$ cat src/rtl/if_fetch_unit.sv
// Instruction-fetch stage: issues one imem request at a time for the current PC,
// buffers returned {pc, instr} pairs in a small circular queue for decode, and
// discards any fetch that a redirect has made stale.
module if_fetch_unit #(
  parameter int unsigned ADDR_W  = 16,
  parameter int unsigned INSTR_W = 16,
  parameter int unsigned QDEPTH  = 2
) (
  input  logic               clk,
  input  logic               rst_n,
  input  logic [ADDR_W-1:0]  pc,
  input  logic               redirect,
  output logic               pc_step,
  output logic               imem_req,
  output logic [ADDR_W-1:0]  imem_addr,
  input  logic               imem_ack,
  input  logic [INSTR_W-1:0] imem_rdata,
  output logic               id_valid,
  output logic [INSTR_W-1:0] id_instr,
  output logic [ADDR_W-1:0]  id_pc,
  input  logic               id_ready
);

  localparam int unsigned PtrW = (QDEPTH > 1) ? $clog2(QDEPTH) : 1;
  localparam int unsigned CntW = $clog2(QDEPTH + 1);
  localparam logic [CntW-1:0] QDepthC = CntW'(QDEPTH);

  typedef enum logic [1:0] {
    StIdle,
    StWait,
    StDrop
  } state_e;

  state_e state_q;

  logic [INSTR_W-1:0] mem_instr_q [QDEPTH];
  logic [ADDR_W-1:0]  mem_pc_q    [QDEPTH];
  logic [PtrW-1:0]    wr_ptr_q;
  logic [PtrW-1:0]    rd_ptr_q;
  logic [CntW-1:0]    count_q;

  logic push;
  logic pop;
  logic can_issue;

  // Only a live (non-redirected) ack in WAIT captures data; DROP acks are discarded.
  assign push      = (state_q == StWait) && imem_ack && !redirect;
  // Flush wins over a pop in the redirect cycle.
  assign pop       = id_valid && id_ready && !redirect;
  // Gating issue on a free slot guarantees the eventual push never overflows.
  assign can_issue = !redirect && (count_q < QDepthC);

  assign pc_step  = push;
  assign id_valid = (count_q != '0);
  assign id_instr = id_valid ? mem_instr_q[rd_ptr_q] : '0;
  assign id_pc    = id_valid ? mem_pc_q[rd_ptr_q] : '0;

  // Fetch FSM with registered request/address; at most one request outstanding.
  always_ff @(posedge clk or negedge rst_n) begin
    if (!rst_n) begin
      state_q   <= StIdle;
      imem_req  <= 1'b0;
      imem_addr <= '0;
    end else begin
      unique case (state_q)
        StIdle: begin
          if (can_issue) begin
            imem_req  <= 1'b1;
            imem_addr <= pc;
            state_q   <= StWait;
          end else begin
            imem_req <= 1'b0;
          end
        end
        StWait: begin
          if (imem_ack) begin
            // Captured or, if redirected this cycle, silently dropped.
            imem_req <= 1'b0;
            state_q  <= StIdle;
          end else if (redirect) begin
            state_q <= StDrop;
          end
        end
        StDrop: begin
          // Request cannot be cancelled; wait out the stale ack.
          if (imem_ack) begin
            imem_req <= 1'b0;
            state_q  <= StIdle;
          end
        end
        default: begin
          imem_req <= 1'b0;
          state_q  <= StIdle;
        end
      endcase
    end
  end

  // Circular fetch queue; redirect flushes everything at the next edge.
  always_ff @(posedge clk or negedge rst_n) begin
    if (!rst_n) begin
      wr_ptr_q <= '0;
      rd_ptr_q <= '0;
      count_q  <= '0;
      for (int i = 0; i < QDEPTH; i++) begin
        mem_instr_q[i] <= '0;
        mem_pc_q[i]    <= '0;
      end
    end else if (redirect) begin
      wr_ptr_q <= '0;
      rd_ptr_q <= '0;
      count_q  <= '0;
    end else begin
      if (push) begin
        mem_instr_q[wr_ptr_q] <= imem_rdata;
        mem_pc_q[wr_ptr_q]    <= imem_addr;
        wr_ptr_q              <= wr_ptr_q + PtrW'(1);
      end
      if (pop) begin
        rd_ptr_q <= rd_ptr_q + PtrW'(1);
      end
      unique case ({push, pop})
        2'b10:   count_q <= count_q + CntW'(1);
        2'b01:   count_q <= count_q - CntW'(1);
        default: count_q <= count_q;
      endcase
    end
  end

endmodule

$ cat config.mk
export PLATFORM = ihp-sg13g2
export DESIGN_NAME = if_fetch_unit
export DESIGN_NICKNAME = d
export VERILOG_FILES = /design/src/rtl/if_fetch_unit.sv
export SDC_FILE = /design/constraint.sdc
export NUM_CORES = 1
export LEC_CHECK = 0
export BUFFER_PORTS_ARGS = -buffer_cell sg13g2_buf_2
export CELL_PAD_IN_SITES_DETAIL_PLACEMENT = 0
export CELL_PAD_IN_SITES_GLOBAL_PLACEMENT = 1
export CORE_ASPECT_RATIO = 1.5
export CORE_UTILIZATION = 30
export DETAILED_ROUTE_END_ITERATION = 8
export GPL_ROUTABILITY_DRIVEN = 0
export GPL_TIMING_DRIVEN = 0
export PLACE_DENSITY_LB_ADDON = 0.1
export SLEW_MARGIN = 20
export SYNTH_ARGS = -nofsm -noshare
export SYNTH_HDL_FRONTEND = slang
export SYNTH_SLANG_ARGS = --single-unit
$ cat constraint.sdc
create_clock -name clk -period 1.71 [get_ports clk]
set_input_delay 0.4275 -clock clk [delete_from_list [all_inputs] [get_ports clk]]
set_output_delay 0.4275 -clock clk [all_outputs]
set_load 0.05 [all_outputs]
==> results of run 1 <==
==> stage by stage <==
stage          util, %  hold WS (ps)  instances  total power [mW]
3_5_place_dp     35.27         309.6        435             4.721
5_1_grt          40.81         255.6        469             7.101
4_1_cts          39.94         256.9        466             6.888
2_1_floorplan        -         299.0        316             4.399
3_3_place_gp     34.24         308.3        402             4.684
6_report         40.81         271.4        469             6.850
==> path summary, 6_finish.rpt <==
| kind | startpoint | endpoint | cells past startpoint |
|---|---|---|---|
| min in group asynchronous | rst_n | mem_instr_q[9]$_DFFE_PN0P_ | 3 |
| max | count_q[1]$_DFFE_PN0P_ | id_instr[5] | 5 |
| max reg2reg | state_q[0]$_DFFE_PN0P_ | mem_instr_q[31]$_DFFE_PN0P_ | 6 |
| max in group asynchronous | rst_n | mem_pc_q[2]$_DFFE_PN0P_ | 4 |
| min | imem_ack | state_q[1]$_DFFE_PN0P_ | 2 |
| min reg2reg | mem_pc_q[11]$_DFFE_PN0P_ | mem_pc_q[11]$_DFFE_PN0P_ | 1 |
==> routing by layer <==
metal	vias to the layer above	GRT usage [%]
Metal1	1458	-
Metal2	1291	13.89
Metal3	9	10.44
Metal4	2	0
Metal5	-	0
==> state kept, by name, summed over array words and instances (netlist names) <==
register,cells
count_q,2
imem_addr,16
imem_req,1
mem_instr_q,32
mem_pc_q,32
rd_ptr_q,1
state_q,2
wr_ptr_q,1
==> cell usage in the layout (no fill, tap or decap) <==
master and count:
mux2_1 74, a21oi_2 11, buf_1 32, a21o_1 1
xor2_1 2, buf_16 17, dfrbpq_1 87, buf_8 27
or3_1 1, nor2b_1 2, buf_2 75, xnor2_1 1
nor2_1 4, buf_4 12, nor3_1 1, nand2b_1 34
nor3_2 2, a21oi_1 22, o21ai_1 4, and4_1 1
mux2_2 7, nand2_1 35, nor4_2 1, nand3b_1 3
inv_1 12, nor2_2 1
==> cell families (layout without fill, tap and decap cells) <==
family          after synthesis  after routing  share of synthesized area (%)
compound gates               38             38                          4.841
xor+xnor                      3              3                         0.6051
buf+inv                      22            175                          4.362
flops                        87             87                          59.23
mux                          81             81                          20.60
simple gates                 85             85                          10.36
==> power by group through the flow <==
stage / clock network (mW) / logic, mW / registers [mW]
after global placement: 0 / 0.922 / 3.76
after global routing: 2.21 / 1.10 / 3.79
after detailed placement: 0 / 0.950 / 3.77
final: 2.09 / 1.02 / 3.74
after floorplan: 0 / 0.569 / 3.83
after CTS: 2.13 / 1.01 / 3.75
==> repair_timing <==
| action | in CTS | in global routing |
|---|---|---|
| resized for setup | 47 | 29 |
| endpoints found under the setup margin | 36 | 44 |
| setup buffers | 5 | 3 |
| cloned | 0 | 0 |
| pin swaps | 2 | 2 |
==> critical path, delay by kind of cell (launching register included) <==
family                 cells  cell delay, ps
buffers and inverters      3             430
flip-flops                 1             230
AND/OR/NAND/NOR            1             180
AO/OA/AOI/OAI              1              50
==> final cells by class <==
type / count / area (sq um) / share of cell area (%)
timing repair buffer: 127 / 1433 / 15.08
clock inverter: 9 / 48.99 / 0.5154
buffer: 19 / 312.1 / 3.283
sequential: 87 / 4262 / 44.84
inverter: 3 / 16.33 / 0.1718
clock buffer: 17 / 749.3 / 7.883
multi-input combinational: 207 / 2684 / 28.23
==> metrics.yaml, run 1 <==
status: "finished, violations left"
violations: "fanout limit"
fin_setup_tns_ps: 0
synth-seq-cells: 87
power_frac_clock_pct: 30.5
final_nets: 499
postSynthCellCount: 316
dieArea_sq_mm: 0.03628
relSlewSlack_pct: 87.41
max_freq_ghz: 0.6197
yosysTopAreaCell: "dfrbpq_1"
h-tree-depth: 4
wl_metal2_mm: 8.250
dpl.hpwl_mm: 11.74
n_tap_cell: 0
ys_warn_count: 1
antenna_found_initial: 0
r2r_slack_ps: 190
ant_nets: 0
cp.arrival_ps: 1190
min_path_type: "in -> reg"
drc: 0
insertion_delay_ps: 300
postLayoutCellArea_sq_mm: 0.009506
netlist_top_cells_count: "dfrbpq_1, mux2_1, nand2_1"
worst_ir_drop_vdd_mv: 12.64
antenna_cells: 0
endpoint_kind: "output pin"
finalHoldViolations: 0
pwr-share-seq_pct: 54.7
power.switching_mw: 1.379
combPwrFrac_pct: 14.9
cp-start-kind: "register"
tightest_slew_ps: 315.6
rows: 49
grt_pass1_wl_mm: 23.48
p_leak_nw: 936.2
routed.top_layer: "Metal5"
critPathSlowestCell: "dfrbpq_1"
die_h_microns: 224.7
grt_pass1_vias: 3186
grt-ovfl-total: 0
cts_hold_buffers: 0
p_int_mw: 5.470
postRouteWirelength_mm: 15.81
io_buffers: 86
worst_slack_ps: 96.32
num_vias: 2760
dr.pass1.iters: 4
crit_chain: "nor2_2, buf_2, buf_4, a21oi_1, buf_2"
syn_area_per_cell_sq_um: 22.77
ys.flop_type: "dfrbpq_1"
syn_to_final_growth_pct: 32.10
dp_worst_setup_slack_ps: -376.9
initial_utilization_pct: 30.89
path_class: "reg -> out"
finalMaxSlewViolations: 0
finalCritPeriodShare_pct: 94.37
p_per_area_mw_per_mm2: 720.6
drv_fanout: 1
die_x_microns: 161.5
max_cap_violations: 0
crit_top_cell: "buf_2"
ioPinCount: 88
drt-initial-drc-count: 85
setup_viol: 0
routedWlPerCell_microns: 33.71
drive_gt1_share_pct: 32.62
grt_use_total_pct: 6.002
yosysUniqueCellTypes: 23
synth_area_sq_mm: 0.007196
synthTopCellsByArea: "dfrbpq_1, mux2_1, nand2b_1, a21oi_1, nand2_1"
swShare_pct: 20.13
core_area_sq_mm: 0.02329
rsz0062_at_grt: "no"
cts_tree: "built"
placed_cell_area_sq_mm: 0.008216
synth_most_common_cell: "dfrbpq_1"
clock_path_buffers: 2
grt_max_degree: 17
synth_top_cell_area_share_pct: 59.23
cp.required_ps: 1280
skew_ps: 6.145
vias_per_cell: 5.885
synth.net_count: 353
numCtsBuffers: 17
fillers: 1425
wl_metal3_mm: 7.532
metal4_length_microns: 13
clk_pin_slew_ps: 30
crit_path_max_incr_delay_ps: 230
clock_sinks: 87
synth-seq-area-share_pct: 59.23
cts_root_buffer: "buf_8"
post-route-min-period_ps: 1614
worst-path-max-fanout: 8
(Power assumes the default switching activity.)
==> inputs of run 2 (changes only) <==
Settings changed: CORE_ASPECT_RATIO 1.5 to default.
==> run 2 against run 1 <==
  * Global-route usage hardly changed
  * Critical endpoint is now id_pc[13]
  * Utilization is 0.35 points lower
  * Largest power group unchanged
  * First-iteration DRC count is 18% lower
  * The flow still finishes with violations (fanout limit)
  * Wire length is 1.7% lower
  * Via count is 1.7% lower
  * Cell area is 0.53% lower
==> metrics.yaml, run 2 (synthesis gave the netlist of run 1 again) <==
finalCritPeriodShare_pct: 94.46
finalMaxSlewViolations: 0
rsz0062_at_grt: "yes"
worst-path-buf-inv: 5
p_total_mw: 6.832
relSlewSlack_pct: 85.25
max_cap_violations: 0
violations: "fanout limit"
dr.pass1.iters: 4
worst_slack_ps: 94.66
cts_tree: "built"
die_x_microns: 189.9
finalHoldViolations: 0
crit_path_max_incr_delay_ps: 170
antenna_found_initial: 0
p_per_area_mw_per_mm2: 722.6
grt-ovfl-total: 0
final_nets: 496
ioPinCount: 88
skew_ps: 2.410
ant_nets: 0
worst_ir_drop_vdd_mv: 4.374
n_tap_cell: 0
drt-initial-drc-count: 70
cp_top_family: "buffers and inverters"
grt_pass1_wl_mm: 23.11
dp_worst_setup_slack_ps: -372.9
cts_root_buffer: "buf_8"
dieArea_sq_mm: 0.03605
num_vias: 2713
vias_per_cell: 5.822
cp.required_ps: 1280
critPathSlowestCell: "dfrbpq_1"
tightest_slew_ps: 369.9
grt_use_total_pct: 6.002
die_h_microns: 189.9
numCtsBuffers: 17
io_buffers: 86
initial_utilization_pct: 30.79
status: "finished, violations left"
antenna_cells: 0
fillers: 1424
routedWlPerCell_microns: 33.36
grt_max_degree: 17
setup_viol: 0
p_leak_nw: 942.8
rows: 40
grt_pass1_vias: 3108
dpl.hpwl_mm: 11.56
drv_fanout: 1
h-tree-depth: 4
cts_hold_buffers: 0
insertion_delay_ps: 300
max_freq_ghz: 0.6191
clk_pin_slew_ps: 30
cp.arrival_ps: 1190
core_area_sq_mm: 0.02337
fin_util_pct: 40.46
worst-path-max-fanout: 8
clock_path_buffers: 2
final_common_cell: "dfrbpq_1"
drive_gt1_share_pct: 31.33
fin_setup_tns_ps: 0
path_class: "reg -> out"
final_cell_mix: "dfrbpq_1, mux2_1, buf_2"
cp-start-kind: "register"
postRouteWirelength_mm: 15.55
reg_top3: "mem_instr_q: 32 flops, mem_pc_q: 32 flops, imem_addr: 16 flops"
crit_chain: "buf_2, buf_8, buf_2, buf_4, nand2b_1, a21oi_1, buf_8"
post-route-min-period_ps: 1615
clock_sinks: 87
drc: 0
syn_to_final_growth_pct: 31.39
endpoint_kind: "output pin"
min_path_type: "in -> reg"
[run 2: cell count changes in the layout (fill, tap and decap cells not counted)]
cell	delta
a21oi_2	-4
buf_8	-2
a21oi_1	+4
buf_4	+5
buf_2	-6
[run 2: final cells by class]
type / count / area, sq um / share of cell area [%]
sequential: 87 / 4262 / 45.08
inverter: 3 / 16.33 / 0.1727
timing repair buffer: 124 / 1406 / 14.87
multi-input combinational: 207 / 2662 / 28.15
clock inverter: 9 / 48.99 / 0.5181
buffer: 19 / 310.3 / 3.282
clock buffer: 17 / 749.3 / 7.926
[run 2: worst paths after layout]
path                       cells past startpoint                      from  slack, ps                     endpoint
max in group asynchronous                      3                     rst_n        860     mem_pc_q[16]$_DFFE_PN0P_
max                                            7      rd_ptr_q$_DFFE_PN0P_         90                    id_pc[13]
min                                            2                  redirect        250         rd_ptr_q$_DFFE_PN0P_
max reg2reg                                    6    state_q[0]$_DFFE_PN0P_        130  mem_instr_q[19]$_DFFE_PN0P_
min in group asynchronous                      2                     rst_n        530       state_q[1]$_DFFE_PN0P_
min reg2reg                                    1  mem_pc_q[13]$_DFFE_PN0P_        310     mem_pc_q[13]$_DFFE_PN0P_
[run 2: through the flow]
stage / cell area [sq um] / hold WS [ps] / cells
after floorplan: 7196 / 299.0 / 316
after global routing: 9455 / 231.5 / 466
after global placement: 7976 / 308.5 / 402
after CTS: 9337 / 243.1 / 466
final: 9455 / 252.1 / 466
after detailed placement: 8216 / 309.5 / 435
[run 2: repair_timing]
item	CTS	global route
setup buffers	5	0
pin swaps	2	1
gates cloned	0	0
gates resized for setup	55	19
setup endpoints to repair	40	31
[run 2: routing by layer]
metal   part of all wire, %  wire (microns)  up-vias  global-route usage (%)
Metal5                    0               0        -                       0
Metal4                0.096              15        0                       0
Metal3                   47            7306        8                   10.11
Metal2                   53            8223     1247                   14.31
Metal1                    -               -     1458                       -
[run 2: worst register-to-register path, stage delays in order, from the launching register on]
cell and delay [ps]:
dfrbpq_1 260, nand3b_1 120, buf_4 120, nor3_2 300
buf_8 170, buf_1 260, mux2_1 230
[run 2: where the power goes]
group          internal [mW]  total, mW  switching (mW)
Combinational          0.522       1.01           0.483
Clock                   1.42       2.09           0.669
Sequential              3.53       3.74           0.212
==> inputs of run 3 (changes only) <==
Settings changed: CTS_BUF_LIST from default to sg13g2_buf_16.
==> run 3 against run 2 <==
  * The run still ends with fanout limit unresolved
  * Largest power group unchanged
  * First-iteration DRC count rose by 14%
  * Cell area fell by 1.6%
  * Sequential share of layout area rose by 0.74 points
  * Via count fell by 0.33%
  * Critical endpoint is now mem_instr_q[19]$_DFFE_PN0P_
  * Sequential power barely moved
==> metrics.yaml, run 3 (synthesis gave the netlist of run 1 again) <==
dieArea_sq_mm: 0.03605
core_area_sq_mm: 0.02337
antenna_cells: 0
skew_ps: 2.260
clk_pin_slew_ps: 30
regArea_sq_mm: 0.004262
final_common_cell: "dfrbpq_1"
final_cell_mix: "dfrbpq_1, buf_2, mux2_1"
drv_fanout: 1
r2r_slack_ps: 120
grt_max_degree: 17
setup_viol: 0
grt-ovfl-total: 0
n_tap_cell: 0
power_frac_clock_pct: 30.9
r2r-end: "mem_instr_q[19]$_DFFE_PN0P_"
drive_gt1_share_pct: 30.17
p_leak_nw: 947.6
cts_root_buffer: "buf_16"
min_path_type: "reg -> reg"
fillers: 1429
die_x_microns: 189.9
violations: "fanout limit"
h-tree-depth: 4
initial_utilization_pct: 30.79
wl_metal2_mm: 8.112
numCtsBuffers: 17
power.switching_mw: 1.353
status: "finished, violations left"
vias_per_cell: 5.828
wl_metal3_mm: 7.404
drc: 0
cp-start-kind: "register"
dpl.hpwl_mm: 11.56
p_total_mw: 6.838
dr.pass1.iters: 4
critPathCapture: "mem_instr_q[19]$_DFFE_PN0P_"
drt-initial-drc-count: 80
reg_top3: "mem_instr_q: 32 flops, mem_pc_q: 32 flops, imem_addr: 16 flops"
ant_nets: 0
io_buffers: 86
combPwrFrac_pct: 14.3
pwr-share-seq_pct: 54.8
metal4_length_microns: 63
worst_ir_drop_vdd_mv: 5.331
antenna_found_initial: 0
ioPinCount: 88
finalMaxSlewViolations: 0
post-route-min-period_ps: 1593
clock_sinks: 87
cp.required_ps: 1810
path_class: "reg -> reg"
grt_use_total_pct: 5.958
finalHoldViolations: 0
r2r_cells: 6
max_freq_ghz: 0.6277
endpoint_kind: "register"
p_per_area_mw_per_mm2: 735.1
insertion_delay_ps: 210
swShare_pct: 19.78
rsz0062_at_grt: "no"
multiInputGateArea_sq_mm: 0.002651
num_vias: 2704
r2r_start: "state_q[0]$_DFFE_PN0P_"
rows: 40
grt_pass1_wl_mm: 22.99
grt_pass1_vias: 3103
clock_path_buffers: 2
postRouteWirelength_mm: 15.58
worst_slack_ps: 116.8
dp_worst_setup_slack_ps: -372.9
routedWlPerCell_microns: 33.58
tightest_slew_ps: 373.4
p_int_mw: 5.484
worst-path-max-fanout: 8
final_nets: 494
max_cap_violations: 0
relSlewSlack_pct: 85.11
syn_to_final_growth_pct: 29.27
startpoint: "state_q[0]$_DFFE_PN0P_"
die_h_microns: 189.9
finalCritPeriodShare_pct: 93.17
cts_tree: "built"
cp.arrival_ps: 1690
run 3: changes by cell type in the layout (fill, tap and decap cells not counted):
cell / change
a21oi_1: +2
a21oi_2: -2
buf_8: -10
buf_1: +2
buf_16: +1
buf_2: +7
buf_4: -2
run 3: worst max-delay path, cell delays in order (launching register included):
cell and delay, ps:
dfrbpq_1 260, nand3b_1 120, buf_4 120, nor3_2 300, buf_8 170, buf_1 270
mux2_1 230
run 3: metrics by stage:
| step | TNS, ps | instances | instance area, sq um | hold slack (ps) | utilization (%) |
|---|---|---|---|---|---|
| 2_1_floorplan | 0 | 316 | 7196 | 299.0 | - |
| 3_3_place_gp | -11310 | 402 | 7976 | 308.5 | 34.13 |
| 3_5_place_dp | -6394 | 435 | 8216 | 309.5 | 35.16 |
| 4_1_cts | 0 | 462 | 9110 | 316.5 | 38.98 |
| 5_1_grt | 0 | 464 | 9302 | 319.5 | 39.81 |
| 6_report | 0 | 464 | 9302 | 314.2 | 39.81 |
run 3: repair_timing:
| action | CTS | global route |
|---|---|---|
| setup buffers | 1 | 2 |
| endpoints found under the hold margin | 0 | 0 |
| gates resized for setup | 18 | 30 |
| pin swaps | 1 | 1 |
| hold buffers | 0 | 0 |
| endpoints found under the setup margin | 38 | 27 |
run 3: layer usage:
metal   up-vias  global-route usage (%)  share of wire (%)
Metal2     1234                   14.20                 52
Metal4        0                       0               0.40
Metal1     1455                       -                  -
Metal3       15                   10.04                 48
Metal5        -                       0                  0
run 3: area by class of cell:
| cell class | instances | share of cell area (%) |
|---|---|---|
| Clock inverter | 9 | 0.5266 |
| Sequential cell | 87 | 45.82 |
| Inverter | 3 | 0.1755 |
| Buffer | 19 | 3.257 |
| Clock buffer | 17 | 8.289 |
| Timing Repair Buffer | 122 | 13.44 |
| Multi-Input combinational cell | 207 | 28.50 |
run 3: power groups by stage:
stage          combinational (mW)  clock [mW]  sequential [mW]
2_1_floorplan               0.569           0             3.83
3_3_place_gp                0.925           0             3.76
3_5_place_dp                0.951           0             3.77
4_1_cts                     0.965        2.16             3.75
5_1_grt                      1.06        2.24             3.80
6_report                    0.980        2.11             3.75
run 3: worst min path at each step:
stage,start,end,slack (ps),depth (start not counted)
final,mem_pc_q[14]$_DFFE_PN0P_,mem_pc_q[14]$_DFFE_PN0P_,310,1
after global placement,mem_instr_q[10]$_DFFE_PN0P_,mem_instr_q[10]$_DFFE_PN0P_,310,1
after detailed placement,mem_pc_q[13]$_DFFE_PN0P_,mem_pc_q[13]$_DFFE_PN0P_,310,1
after floorplan,mem_instr_q[13]$_DFFE_PN0P_,mem_instr_q[13]$_DFFE_PN0P_,300,1
after global routing,redirect,rd_ptr_q$_DFFE_PN0P_,320,2
after CTS,mem_pc_q[13]$_DFFE_PN0P_,mem_pc_q[13]$_DFFE_PN0P_,320,1
